--- src/rtl/spi_slave.sv ---
// rtl/spi_slave.sv - SPI slave, LSB-first WIDTH-bit frames, all four CPOL/CPHA modes.
// SCLK/SS_N/MOSI are oversampled through synchronizers, then edge-detected one cycle later.
module spi_slave #(
  parameter int WIDTH       = 8,
  parameter int SYNC_STAGES = 2
) (
  input  logic             CLK,
  input  logic             RST_N,
  input  logic             CPOL_IN,
  input  logic             CPHA_IN,
  input  logic             SCLK,
  input  logic             SS_N,
  input  logic             MOSI,
  output logic             MISO,
  output logic             MISO_OE,
  input  logic [WIDTH-1:0] TX_DATA,
  input  logic             TX_LOAD,
  output logic             TX_READY,
  output logic [WIDTH-1:0] RX_DATA,
  output logic             RX_VALID,
  output logic             FRAME_ACTIVE,
  output logic             UNDERRUN,
  output logic             FRAME_ERR
);

  localparam int CW = $clog2(WIDTH + 1);

  typedef enum logic [1:0] {
    S_IDLE,
    S_ACTIVE,
    S_DONE
  } state_t;

  // Top two taps of the SCLK/SS_N chains are the current and previous synchronized levels.
  logic [SYNC_STAGES+1:0] sclk_sync_q, sclk_sync_d;
  logic [SYNC_STAGES+1:0] ss_sync_q,   ss_sync_d;
  logic [SYNC_STAGES:0]   mosi_sync_q, mosi_sync_d;

  state_t           state_q, state_d;
  logic             cpol_q, cpol_d;
  logic             cpha_q, cpha_d;
  logic [WIDTH-1:0] shift_q, shift_d;
  logic [CW-1:0]    cnt_q, cnt_d;
  logic             sampled_q, sampled_d;
  logic [WIDTH-1:0] tx_buf_q, tx_buf_d;
  logic             tx_ready_q, tx_ready_d;
  logic             miso_q, miso_d;
  logic             miso_oe_q, miso_oe_d;
  logic [WIDTH-1:0] rx_data_q, rx_data_d;
  logic             rx_valid_q, rx_valid_d;
  logic             frame_active_q, frame_active_d;
  logic             underrun_q, underrun_d;
  logic             frame_err_q, frame_err_d;

  logic             sclk_cur, sclk_prev, ss_cur, ss_prev, mosi_s;
  logic             ss_fall, ss_rise, sclk_edge, leading, trailing;
  logic             sample_edge, shift_edge;
  logic [WIDTH-1:0] shift_in;

  assign sclk_cur  = sclk_sync_q[SYNC_STAGES];
  assign sclk_prev = sclk_sync_q[SYNC_STAGES+1];
  assign ss_cur    = ss_sync_q[SYNC_STAGES];
  assign ss_prev   = ss_sync_q[SYNC_STAGES+1];
  assign mosi_s    = mosi_sync_q[SYNC_STAGES];

  assign ss_fall     = ss_prev & ~ss_cur;
  assign ss_rise     = ~ss_prev & ss_cur;
  assign sclk_edge   = sclk_cur ^ sclk_prev;
  assign leading     = sclk_edge & (sclk_cur != cpol_q);
  assign trailing    = sclk_edge & (sclk_cur == cpol_q);
  assign sample_edge = cpha_q ? trailing : leading;
  assign shift_edge  = cpha_q ? leading : trailing;
  assign shift_in    = {mosi_s, shift_q[WIDTH-1:1]};

  always_comb begin
    sclk_sync_d    = {sclk_sync_q[SYNC_STAGES:0], SCLK};
    ss_sync_d      = {ss_sync_q[SYNC_STAGES:0], SS_N};
    mosi_sync_d    = {mosi_sync_q[SYNC_STAGES-1:0], MOSI};
    state_d        = state_q;
    cpol_d         = cpol_q;
    cpha_d         = cpha_q;
    shift_d        = shift_q;
    cnt_d          = cnt_q;
    sampled_d      = sampled_q;
    tx_buf_d       = tx_buf_q;
    tx_ready_d     = tx_ready_q;
    miso_d         = miso_q;
    miso_oe_d      = miso_oe_q;
    rx_data_d      = rx_data_q;
    rx_valid_d     = 1'b0;
    frame_active_d = frame_active_q;
    underrun_d     = 1'b0;
    frame_err_d    = 1'b0;

    case (state_q)
      S_IDLE: begin
        if (ss_fall) begin
          state_d        = S_ACTIVE;
          cpol_d         = CPOL_IN;
          cpha_d         = CPHA_IN;
          shift_d        = tx_ready_q ? '0 : tx_buf_q;
          miso_d         = tx_ready_q ? 1'b0 : tx_buf_q[0];
          underrun_d     = tx_ready_q;
          tx_ready_d     = 1'b1;
          miso_oe_d      = 1'b1;
          frame_active_d = 1'b1;
          cnt_d          = '0;
          sampled_d      = 1'b0;
        end
      end
      S_ACTIVE: begin
        // A deselect wins over any SCLK edge seen in the same cycle.
        if (ss_rise) begin
          state_d        = S_IDLE;
          frame_err_d    = 1'b1;
          miso_d         = 1'b0;
          miso_oe_d      = 1'b0;
          frame_active_d = 1'b0;
        end else if (sample_edge) begin
          shift_d   = shift_in;
          cnt_d     = cnt_q + CW'(1);
          sampled_d = 1'b1;
          if (cnt_q == CW'(WIDTH - 1)) begin
            state_d    = S_DONE;
            rx_data_d  = shift_in;
            rx_valid_d = 1'b1;
            miso_d     = 1'b0;
          end
        end else if (shift_edge && sampled_q) begin
          miso_d    = shift_q[0];
          sampled_d = 1'b0;
        end
      end
      S_DONE: begin
        if (ss_rise) begin
          state_d        = S_IDLE;
          miso_d         = 1'b0;
          miso_oe_d      = 1'b0;
          frame_active_d = 1'b0;
        end
      end
      default: state_d = S_IDLE;
    endcase

    // Applied last so a load in the frame-start cycle stays buffered for the next frame.
    if (TX_LOAD) begin
      tx_buf_d   = TX_DATA;
      tx_ready_d = 1'b0;
    end
  end

  always_ff @(posedge CLK or negedge RST_N) begin
    if (!RST_N) begin
      // SS_N chain resets to "selected" so a select held through reset never starts a frame.
      sclk_sync_q    <= '0;
      ss_sync_q      <= '0;
      mosi_sync_q    <= '0;
      state_q        <= S_IDLE;
      cpol_q         <= 1'b0;
      cpha_q         <= 1'b0;
      shift_q        <= '0;
      cnt_q          <= '0;
      sampled_q      <= 1'b0;
      tx_buf_q       <= '0;
      tx_ready_q     <= 1'b1;
      miso_q         <= 1'b0;
      miso_oe_q      <= 1'b0;
      rx_data_q      <= '0;
      rx_valid_q     <= 1'b0;
      frame_active_q <= 1'b0;
      underrun_q     <= 1'b0;
      frame_err_q    <= 1'b0;
    end else begin
      sclk_sync_q    <= sclk_sync_d;
      ss_sync_q      <= ss_sync_d;
      mosi_sync_q    <= mosi_sync_d;
      state_q        <= state_d;
      cpol_q         <= cpol_d;
      cpha_q         <= cpha_d;
      shift_q        <= shift_d;
      cnt_q          <= cnt_d;
      sampled_q      <= sampled_d;
      tx_buf_q       <= tx_buf_d;
      tx_ready_q     <= tx_ready_d;
      miso_q         <= miso_d;
      miso_oe_q      <= miso_oe_d;
      rx_data_q      <= rx_data_d;
      rx_valid_q     <= rx_valid_d;
      frame_active_q <= frame_active_d;
      underrun_q     <= underrun_d;
      frame_err_q    <= frame_err_d;
    end
  end

  assign MISO         = miso_q;
  assign MISO_OE      = miso_oe_q;
  assign TX_READY     = tx_ready_q;
  assign RX_DATA      = rx_data_q;
  assign RX_VALID     = rx_valid_q;
  assign FRAME_ACTIVE = frame_active_q;
  assign UNDERRUN     = underrun_q;
  assign FRAME_ERR    = frame_err_q;

endmodule

--- config.mk ---
export PLATFORM = ihp-sg13g2
export DESIGN_NAME = spi_slave
export DESIGN_NICKNAME = d
export VERILOG_FILES = /design/src/rtl/spi_slave.sv
export SDC_FILE = /design/constraint.sdc
export NUM_CORES = 1
export LEC_CHECK = 0
export ABC_CLOCK_PERIOD_IN_PS = 1280
export BUFFER_PORTS_ARGS = -buffer_cell sg13g2_buf_2
export CAP_MARGIN = 30
export CORE_UTILIZATION = 37
export CTS_BUF_LIST = sg13g2_buf_8
export DETAILED_ROUTE_END_ITERATION = 12
export PLACE_DENSITY = 0.6
export SLEW_MARGIN = 20
export SYNTH_ARGS = -nofsm -noshare
export SYNTH_HDL_FRONTEND = slang
export SYNTH_SLANG_ARGS = --single-unit
--- constraint.sdc ---
create_clock -name CLK -period 1.28 [get_ports CLK]
set_clock_uncertainty 0.05 [all_clocks]
set_input_delay 0.192 -clock CLK [delete_from_list [all_inputs] [get_ports CLK]]
set_output_delay 0.192 -clock CLK [all_outputs]
set_load 0.01 [all_outputs]
==> impl_metrics.env, run 1 <==
export IMPL_status="finished with violations"
export IMPL_violations="negative setup slack"
export IMPL_peakVddDrop_uv=5890
export IMPL_fp_dieH_microns=138
export IMPL_hold_ws_ps=51.4
export IMPL_netlist_area_sq_mm=0.00393
export IMPL_wl_metal3_microns=2950
export IMPL_clkLatencyLatePin_ps=180
export IMPL_start_util_pct=38.9
export IMPL_critPathKind="register to register"
export IMPL_core_area_sq_mm=0.0101
export IMPL_dp_hpwl_microns=4460
export IMPL_synth_largest_area_cell="dfrbpq_1"
export IMPL_cts_buffers_inserted=9
export IMPL_setup_tns_ps=-14.9
export IMPL_synth_area_leaders="dfrbpq_1 62%, mux2_1 8.8%, o21ai_1 4.8%"
export IMPL_min_period_ps=1290
export IMPL_cp_end_kind="register"
export IMPL_clk_pin_slew_ps=30
export IMPL_cts_tree="done"
export IMPL_syn_inst=184
export IMPL_avgSynthCellArea_sq_um=21.4
export IMPL_drive_gt1_share_pct=25.9
export IMPL_hp_class="primary input to register"
export IMPL_portBuffers=30
export IMPL_yosys_warnings=1
export IMPL_antenna_found_initial=0
export IMPL_die_area_sq_mm=0.0191
export IMPL_track_usage_pct=4.62
export IMPL_drcViolationCount=0
export IMPL_max_freq_mhz=777
export IMPL_setup_ws_ps=-6.34
export IMPL_rsz0062_at_grt="yes"
export IMPL_antenna_cells=0
export IMPL_ys_types=27
export IMPL_cp_data_arrival_time_ps=1290
export IMPL_fin_area_sq_mm=0.00471
export IMPL_netlist_area_leader_share_pct=62.3
export IMPL_wl_metal2_microns=2960
export IMPL_syn2layout_area_growth_pct=19.8
export IMPL_drv_fanout=0
export IMPL_tightest_slew_ps=209
export IMPL_critPathLaunchType="register"
export IMPL_clockRootBuffer="buf_8"
export IMPL_dr_total_vias=1510
export IMPL_ys_ff_latch=50
export IMPL_cellPowerDensity_mw_per_mm2=861
export IMPL_cp_required_ps=1280
export IMPL_die_x_microns=138
export IMPL_syn_num_nets=200
export IMPL_drtAntennaViolNets=0
export IMPL_grt_pass1_vias=1629
export IMPL_drv_cap=0
export IMPL_grt_overflow_total=0
export IMPL_well_tap_count=0
export IMPL_slew_viol_final=0
export IMPL_hold_viol=0
export IMPL_firstDrtPassIters=4
export IMPL_vias_per_cell=5.92
export IMPL_clock_sinks=50
export IMPL_rows=26
export IMPL_leakage_nw=365
export IMPL_fillCellCount=593
export IMPL_setup_viol=4
export IMPL_final_common_cell="dfrbpq_1"
export IMPL_htree_levels=3
export IMPL_gp_congestion=0.477
export IMPL_nets=267
export IMPL_yosysSeqAreaShare_pct=62.3
export IMPL_multi_input_area_sq_mm=0.00132
export IMPL_final_cell_mix="48 x dfrbpq_1, 35 x buf_2, 26 x buf_1, 21 x o21ai_1, 19 x mux2_1"
export IMPL_wl_metal4_microns=82
export IMPL_io_pins=31
export IMPL_worstPathMaxFanout=8
export IMPL_post_route_period_util_pct=100
export IMPL_wl_microns=6000
export IMPL_regArea_sq_mm=0.00245
export IMPL_grt_pass1_wl_microns=9720
export IMPL_slew_headroom_pct=91.7
export IMPL_cts_hold_buf=0
export IMPL_drt_iter0_drc=61
export IMPL_routedWlPerCell_microns=23.5
export IMPL_routed_top_layer="Metal4"
export IMPL_grt_max_degree=9
export IMPL_placed_area_sq_mm=0.00435
export IMPL_clock_path_buffers=2
[area by class of cell]
class,instances,area share (%)
inverter,12,1.39
timing repair buffer,66,13.3
clock inverter,6,0.694
clock buffer,9,4.51
multi-input combinational,112,28.0
sequential,50,52.1
[critical path, cell delays in order (launching register included)]
cell      delay, ps
dfrbpq_2        190
xor2_1          160
mux2_2          220
a221oi_1        190
buf_4           180
buf_16           90
nand2_2          40
o21ai_1          40
[registers in the layout, summed over array words and instances, names as in the netlist, 2 cells and up]
register and flops:
RX_DATA 8, sclk_sync_q 4, state_q 2, tx_buf_q 8, mosi_sync_q 3, shift_q 8, ss_sync_q 4, cnt_q 4
[synth_stat cells, drive strengths merged]
library cell  count
a21o              5
a21oi             5
a221oi            3
a22oi             1
and3              3
and4              1
buf              10
dfrbpq           50
inv              12
mux2             23
nand2            12
nand2b            8
nand3             8
nand3b            2
nand4             3
nor2              7
nor2b             5
nor3              4
o21ai            21
xor2              1
[where the power goes]
group | switching [mW] | internal, mW | total (mW)
sequential | 0.106 | 2.42 | 2.53
combinational | 0.296 | 0.328 | 0.624
clock | 0.374 | 0.531 | 0.905
total | 0.776 | 3.28 | 4.06
[cell families after synthesis]
| group | Yosys count | share of synthesized area (%) |
|---|---|---|
| muxes | 23 | 10.8 |
| DFF | 50 | 62.3 |
| xor gates and xnor gates | 1 | 0.369 |
| and+or+nand+nor | 53 | 12.7 |
| AOI/OAI and AO/OA | 35 | 9.00 |
| buffers and inverters | 22 | 4.80 |
[final timing paths]
path / startpoint / end / slack [ps] / cells after the start
min in group asynchronous: RST_N / sclk_sync_q[2] / 220 / 1
worst min-delay path: SS_N / ss_sync_q[0] / 50 / 1
worst max-delay path: cpol_q / shift_q[5] / -6 / 7
worst min register to register: mosi_sync_q[0] / mosi_sync_q[1] / 140 / 0
worst max register to register: cpol_q / shift_q[5] / -6 / 7
max in group asynchronous: RST_N / RX_DATA[2] / 610 / 3
[through the flow]
| stage | instances | util (%) | power [mW] | setup slack [ps] |
|---|---|---|---|---|
| after floorplan | 184 | - | 2.90 | 25.9 |
| after global placement | 234 | 43.1 | 3.08 | 19.0 |
| after detailed placement | 234 | 43.1 | 3.09 | -31.3 |
| after CTS | 251 | 46.0 | 4.03 | -13.5 |
| after global routing | 255 | 46.6 | 4.24 | -113 |
| final | 255 | 46.6 | 4.06 | -6.34 |
[metal layers]
| layer | track usage (%) | vias up |
|---|---|---|
| Metal5 | 0 | - |
| Metal4 | 0 | 0 |
| Metal3 | 7.96 | 25 |
| Metal2 | 10.8 | 669 |
| Metal1 | - | 816 |
[repair_timing]
item,4_1_cts,5_1_grt
setup endpoints to repair,8,19
gates resized for setup,9,4
pin swaps,3,6
setup buffers,2,5
No activity file was read; power rests on OpenSTA's default activity.
==> inputs of run 2 (changes only) <==
--- a/config.mk
+++ b/config.mk
@@ -5,6 +5,7 @@
 export SDC_FILE = /design/constraint.sdc
 export NUM_CORES = 1
 export LEC_CHECK = 0
+export ABC_AREA = 1
 export ABC_CLOCK_PERIOD_IN_PS = 1280
 export BUFFER_PORTS_ARGS = -buffer_cell sg13g2_buf_2
 export CAP_MARGIN = 30
@@ -16,3 +17,4 @@
 export SYNTH_ARGS = -nofsm -noshare
 export SYNTH_HDL_FRONTEND = slang
 export SYNTH_SLANG_ARGS = --single-unit
+export TNS_END_PERCENT = 1
==> run 2 against run 1 <==
Effect of this change:
- the flow now finishes without violations
- sequential power rose by 4%
- non-clock buffer count fell by 7
- hold slack improved by 4.4 ps
==> impl_metrics.env, run 2 <==
export IMPL_status="completed"
export IMPL_synthTopCellsByCount="50 x dfrbpq_1, 36 x a21oi_1, 27 x nor2_1, 22 x inv_1, 21 x nand2_1"
export IMPL_hp_class="primary input to register"
export IMPL_slew_viol_final=0
export IMPL_dp_hpwl_microns=4030
export IMPL_cellPowerDensity_mw_per_mm2=934
export IMPL_wl_metal3_microns=2470
export IMPL_cp_startpoint="sclk_sync_q[2]"
export IMPL_wl_metal2_microns=2890
export IMPL_dp_cells=248
export IMPL_syn2layout_area_growth_pct=23.2
export IMPL_clockRootBuffer="buf_8"
export IMPL_routedWlPerCell_microns=20.2
export IMPL_finalNonFillerCells=268
export IMPL_setup_ws_ps=4.54
export IMPL_max_freq_mhz=784
export IMPL_min_from="SCLK"
export IMPL_grt_pass1_vias=1558
export IMPL_yosys_warnings=1
export IMPL_internal_power_mw=3.39
export IMPL_rows=26
export IMPL_dr_total_vias=1439
export IMPL_cp_end_kind="register"
export IMPL_ys_flop_type="dfrbpq_1"
export IMPL_grt_pass1_wl_microns=8700
export IMPL_final_util_pct=47.1
export IMPL_cp_cell_sequence="xor2_1 -> nand3_1 -> nand2_2 -> nand3_1 -> nor2_2 -> buf_8 -> buf_8 -> nor2_2 -> a21oi_1"
export IMPL_setup_viol=0
export IMPL_synthSimpleGateAreaFrac_pct=13.3
export IMPL_routed_top_layer="Metal4"
export IMPL_syn_num_nets=219
export IMPL_peakVddDrop_uv=7040
export IMPL_pwr_share_seq_pct=60.0
export IMPL_die_area_sq_mm=0.0186
export IMPL_reg2reg_from="sclk_sync_q[2]"
export IMPL_portBuffers=30
export IMPL_htree_levels=3
export IMPL_antenna_cells=0
export IMPL_cts_buffers_inserted=9
export IMPL_leakage_nw=357
export IMPL_worstPathMaxFanout=4
export IMPL_syn_inst=203
export IMPL_rsz0062_at_grt="yes"
export IMPL_placed_area_sq_mm=0.00418
export IMPL_wl_metal4_microns=52
export IMPL_tightest_slew_ps=223
export IMPL_hold_viol=0
export IMPL_firstDrtPassIters=4
export IMPL_cp_slowest_cell="dfrbpq_2"
export IMPL_drcViolationCount=0
export IMPL_drv_cap=0
export IMPL_cp_required_ps=1280
export IMPL_final_common_cell="dfrbpq_1"
export IMPL_netlist_area_leader_share_pct=64.6
export IMPL_clk_pin_slew_ps=30
export IMPL_well_tap_count=0
export IMPL_wl_microns=5410
export IMPL_nets=280
export IMPL_clkLatencyLatePin_ps=170
export IMPL_avgSynthCellArea_sq_um=18.7
export IMPL_slowest_delay_ps=200
export IMPL_drive_gt1_share_pct=27.2
export IMPL_drtAntennaViolNets=0
export IMPL_power_switching_mw=0.967
export IMPL_io_pins=31
export IMPL_track_usage_pct=4.32
export IMPL_netlist_area_sq_mm=0.00379
export IMPL_synth_area_leaders="dfrbpq_1 65%, a21oi_1 8.6%, nor2_1 5.2%"
export IMPL_place_ws_ps=-1.35
export IMPL_synth_comb_area_leader="simple AND/OR/NAND/NOR gates"
export IMPL_drt_iter0_drc=58
export IMPL_clock_path_buffers=2
export IMPL_clkPwrFrac_pct=20.6
export IMPL_grt_max_degree=9
export IMPL_combPwrFrac_pct=19.4
export IMPL_fillCellCount=590
export IMPL_yosysMostFrequentCell="dfrbpq_1"
export IMPL_post_route_period_util_pct=99.6
export IMPL_gp_congestion=0.477
export IMPL_muxShareOfSynthArea_pct=4.31
export IMPL_hold_ws_ps=55.8
export IMPL_cts_tree="done"
export IMPL_drv_fanout=0
export IMPL_core_area_sq_mm=0.00991
export IMPL_critPathKind="register to register"
export IMPL_cts_hold_buf=0
export IMPL_start_util_pct=38.3
export IMPL_ys_ff_latch=50
export IMPL_vias_per_cell=5.37
export IMPL_die_x_microns=136
export IMPL_final_cell_mix="48 x dfrbpq_1, 32 x buf_2, 31 x a21oi_1, 28 x inv_1, 20 x buf_1"
export IMPL_min_period_ps=1280
export IMPL_grt_overflow_total=0
export IMPL_antenna_found_initial=0
export IMPL_fin_area_sq_mm=0.00467
export IMPL_yosysSeqAreaShare_pct=64.6
export IMPL_synth_largest_area_cell="dfrbpq_1"
export IMPL_synthXorXnorAreaFrac_pct=1.15
export IMPL_cp_data_arrival_time_ps=1280
export IMPL_ys_types=20
export IMPL_synth_compound_area_share_pct=11.0
export IMPL_p_sw_share_pct=22.2
export IMPL_clock_sinks=50
export IMPL_critPathLaunchType="register"
export IMPL_fp_dieH_microns=136
export IMPL_slew_headroom_pct=91.1
## run 2: cell count changes in the layout (fill, tap and decap cells not counted), moves of 10 or more
cell     delta
a21oi_1    +27
inv_1      +10
mux2_1     -10
nor2_1     +12
nor2_2     +11
o21ai_1    -14
## run 2: layer usage
metal	up-vias	GRT usage, %
Metal5	-	0
Metal4	0	0
Metal2	603	9.98
Metal3	10	7.56
Metal1	826	-
## run 2: what timing repair did
action / in CTS / in global routing
pin swaps: 0 / 6
endpoints found under the setup margin: 3 / 23
resized for setup: 1 / 29
setup buffers: 0 / 5
## run 2: power by group through the flow
| stage | logic (mW) | registers [mW] | clock network (mW) |
|---|---|---|---|
| floorplan | 0.564 | 2.62 | 0 |
| global placement | 0.799 | 2.63 | 0 |
| detailed placement | 0.802 | 2.63 | 0 |
| CTS | 0.805 | 2.62 | 0.926 |
| global route | 0.983 | 2.64 | 0.981 |
| finish | 0.846 | 2.62 | 0.898 |
## run 2: cell families (layout without fill, tap and decap cells)
group	after synthesis	after routing
compound gates	45	45
buf+inv	32	97
xor+xnor	3	3
mux	9	9
simple gates	64	64
flops	50	50
## run 2: area by class of cell
cell class | count | area (sq um) | area share [%]
inverters | 23 | 138 | 2.95
clock buffers | 9 | 212 | 4.55
repair buffers | 59 | 635 | 13.6
clock inverters | 6 | 32.7 | 0.699
flip-flops and latches | 50 | 2450 | 52.5
multi-input cells | 121 | 1200 | 25.7
## run 2: final timing paths
kind | slack (ps) | cells after the start | end
worst min-delay path | 60 | 1 | sclk_sync_q[0]
worst min register to register | 140 | 0 | ss_sync_q[2]
max in group asynchronous | 610 | 3 | sampled_q
worst max-delay path | 5 | 9 | RX_DATA[3]
worst max register to register | 5 | 9 | RX_DATA[3]
min in group asynchronous | 190 | 1 | ss_sync_q[1]
## run 2: per-stage QoR
| stage | setup TNS [ps] | total power [mW] |
|---|---|---|
| finish | 0 | 4.36 |
| global route | -1650 | 4.61 |
| CTS | 0 | 4.35 |
| detailed placement | -1.66 | 3.44 |
| global placement | 0 | 3.43 |
| floorplan | 0 | 3.18 |
## run 2: worst max-delay path, delay by kind of cell (launching register included)
kind | cells | cell delay, ps
xor+xnor | 1 | 170
compound gates | 1 | 50
flops | 1 | 200
buf+inv | 2 | 190
simple gates | 5 | 490
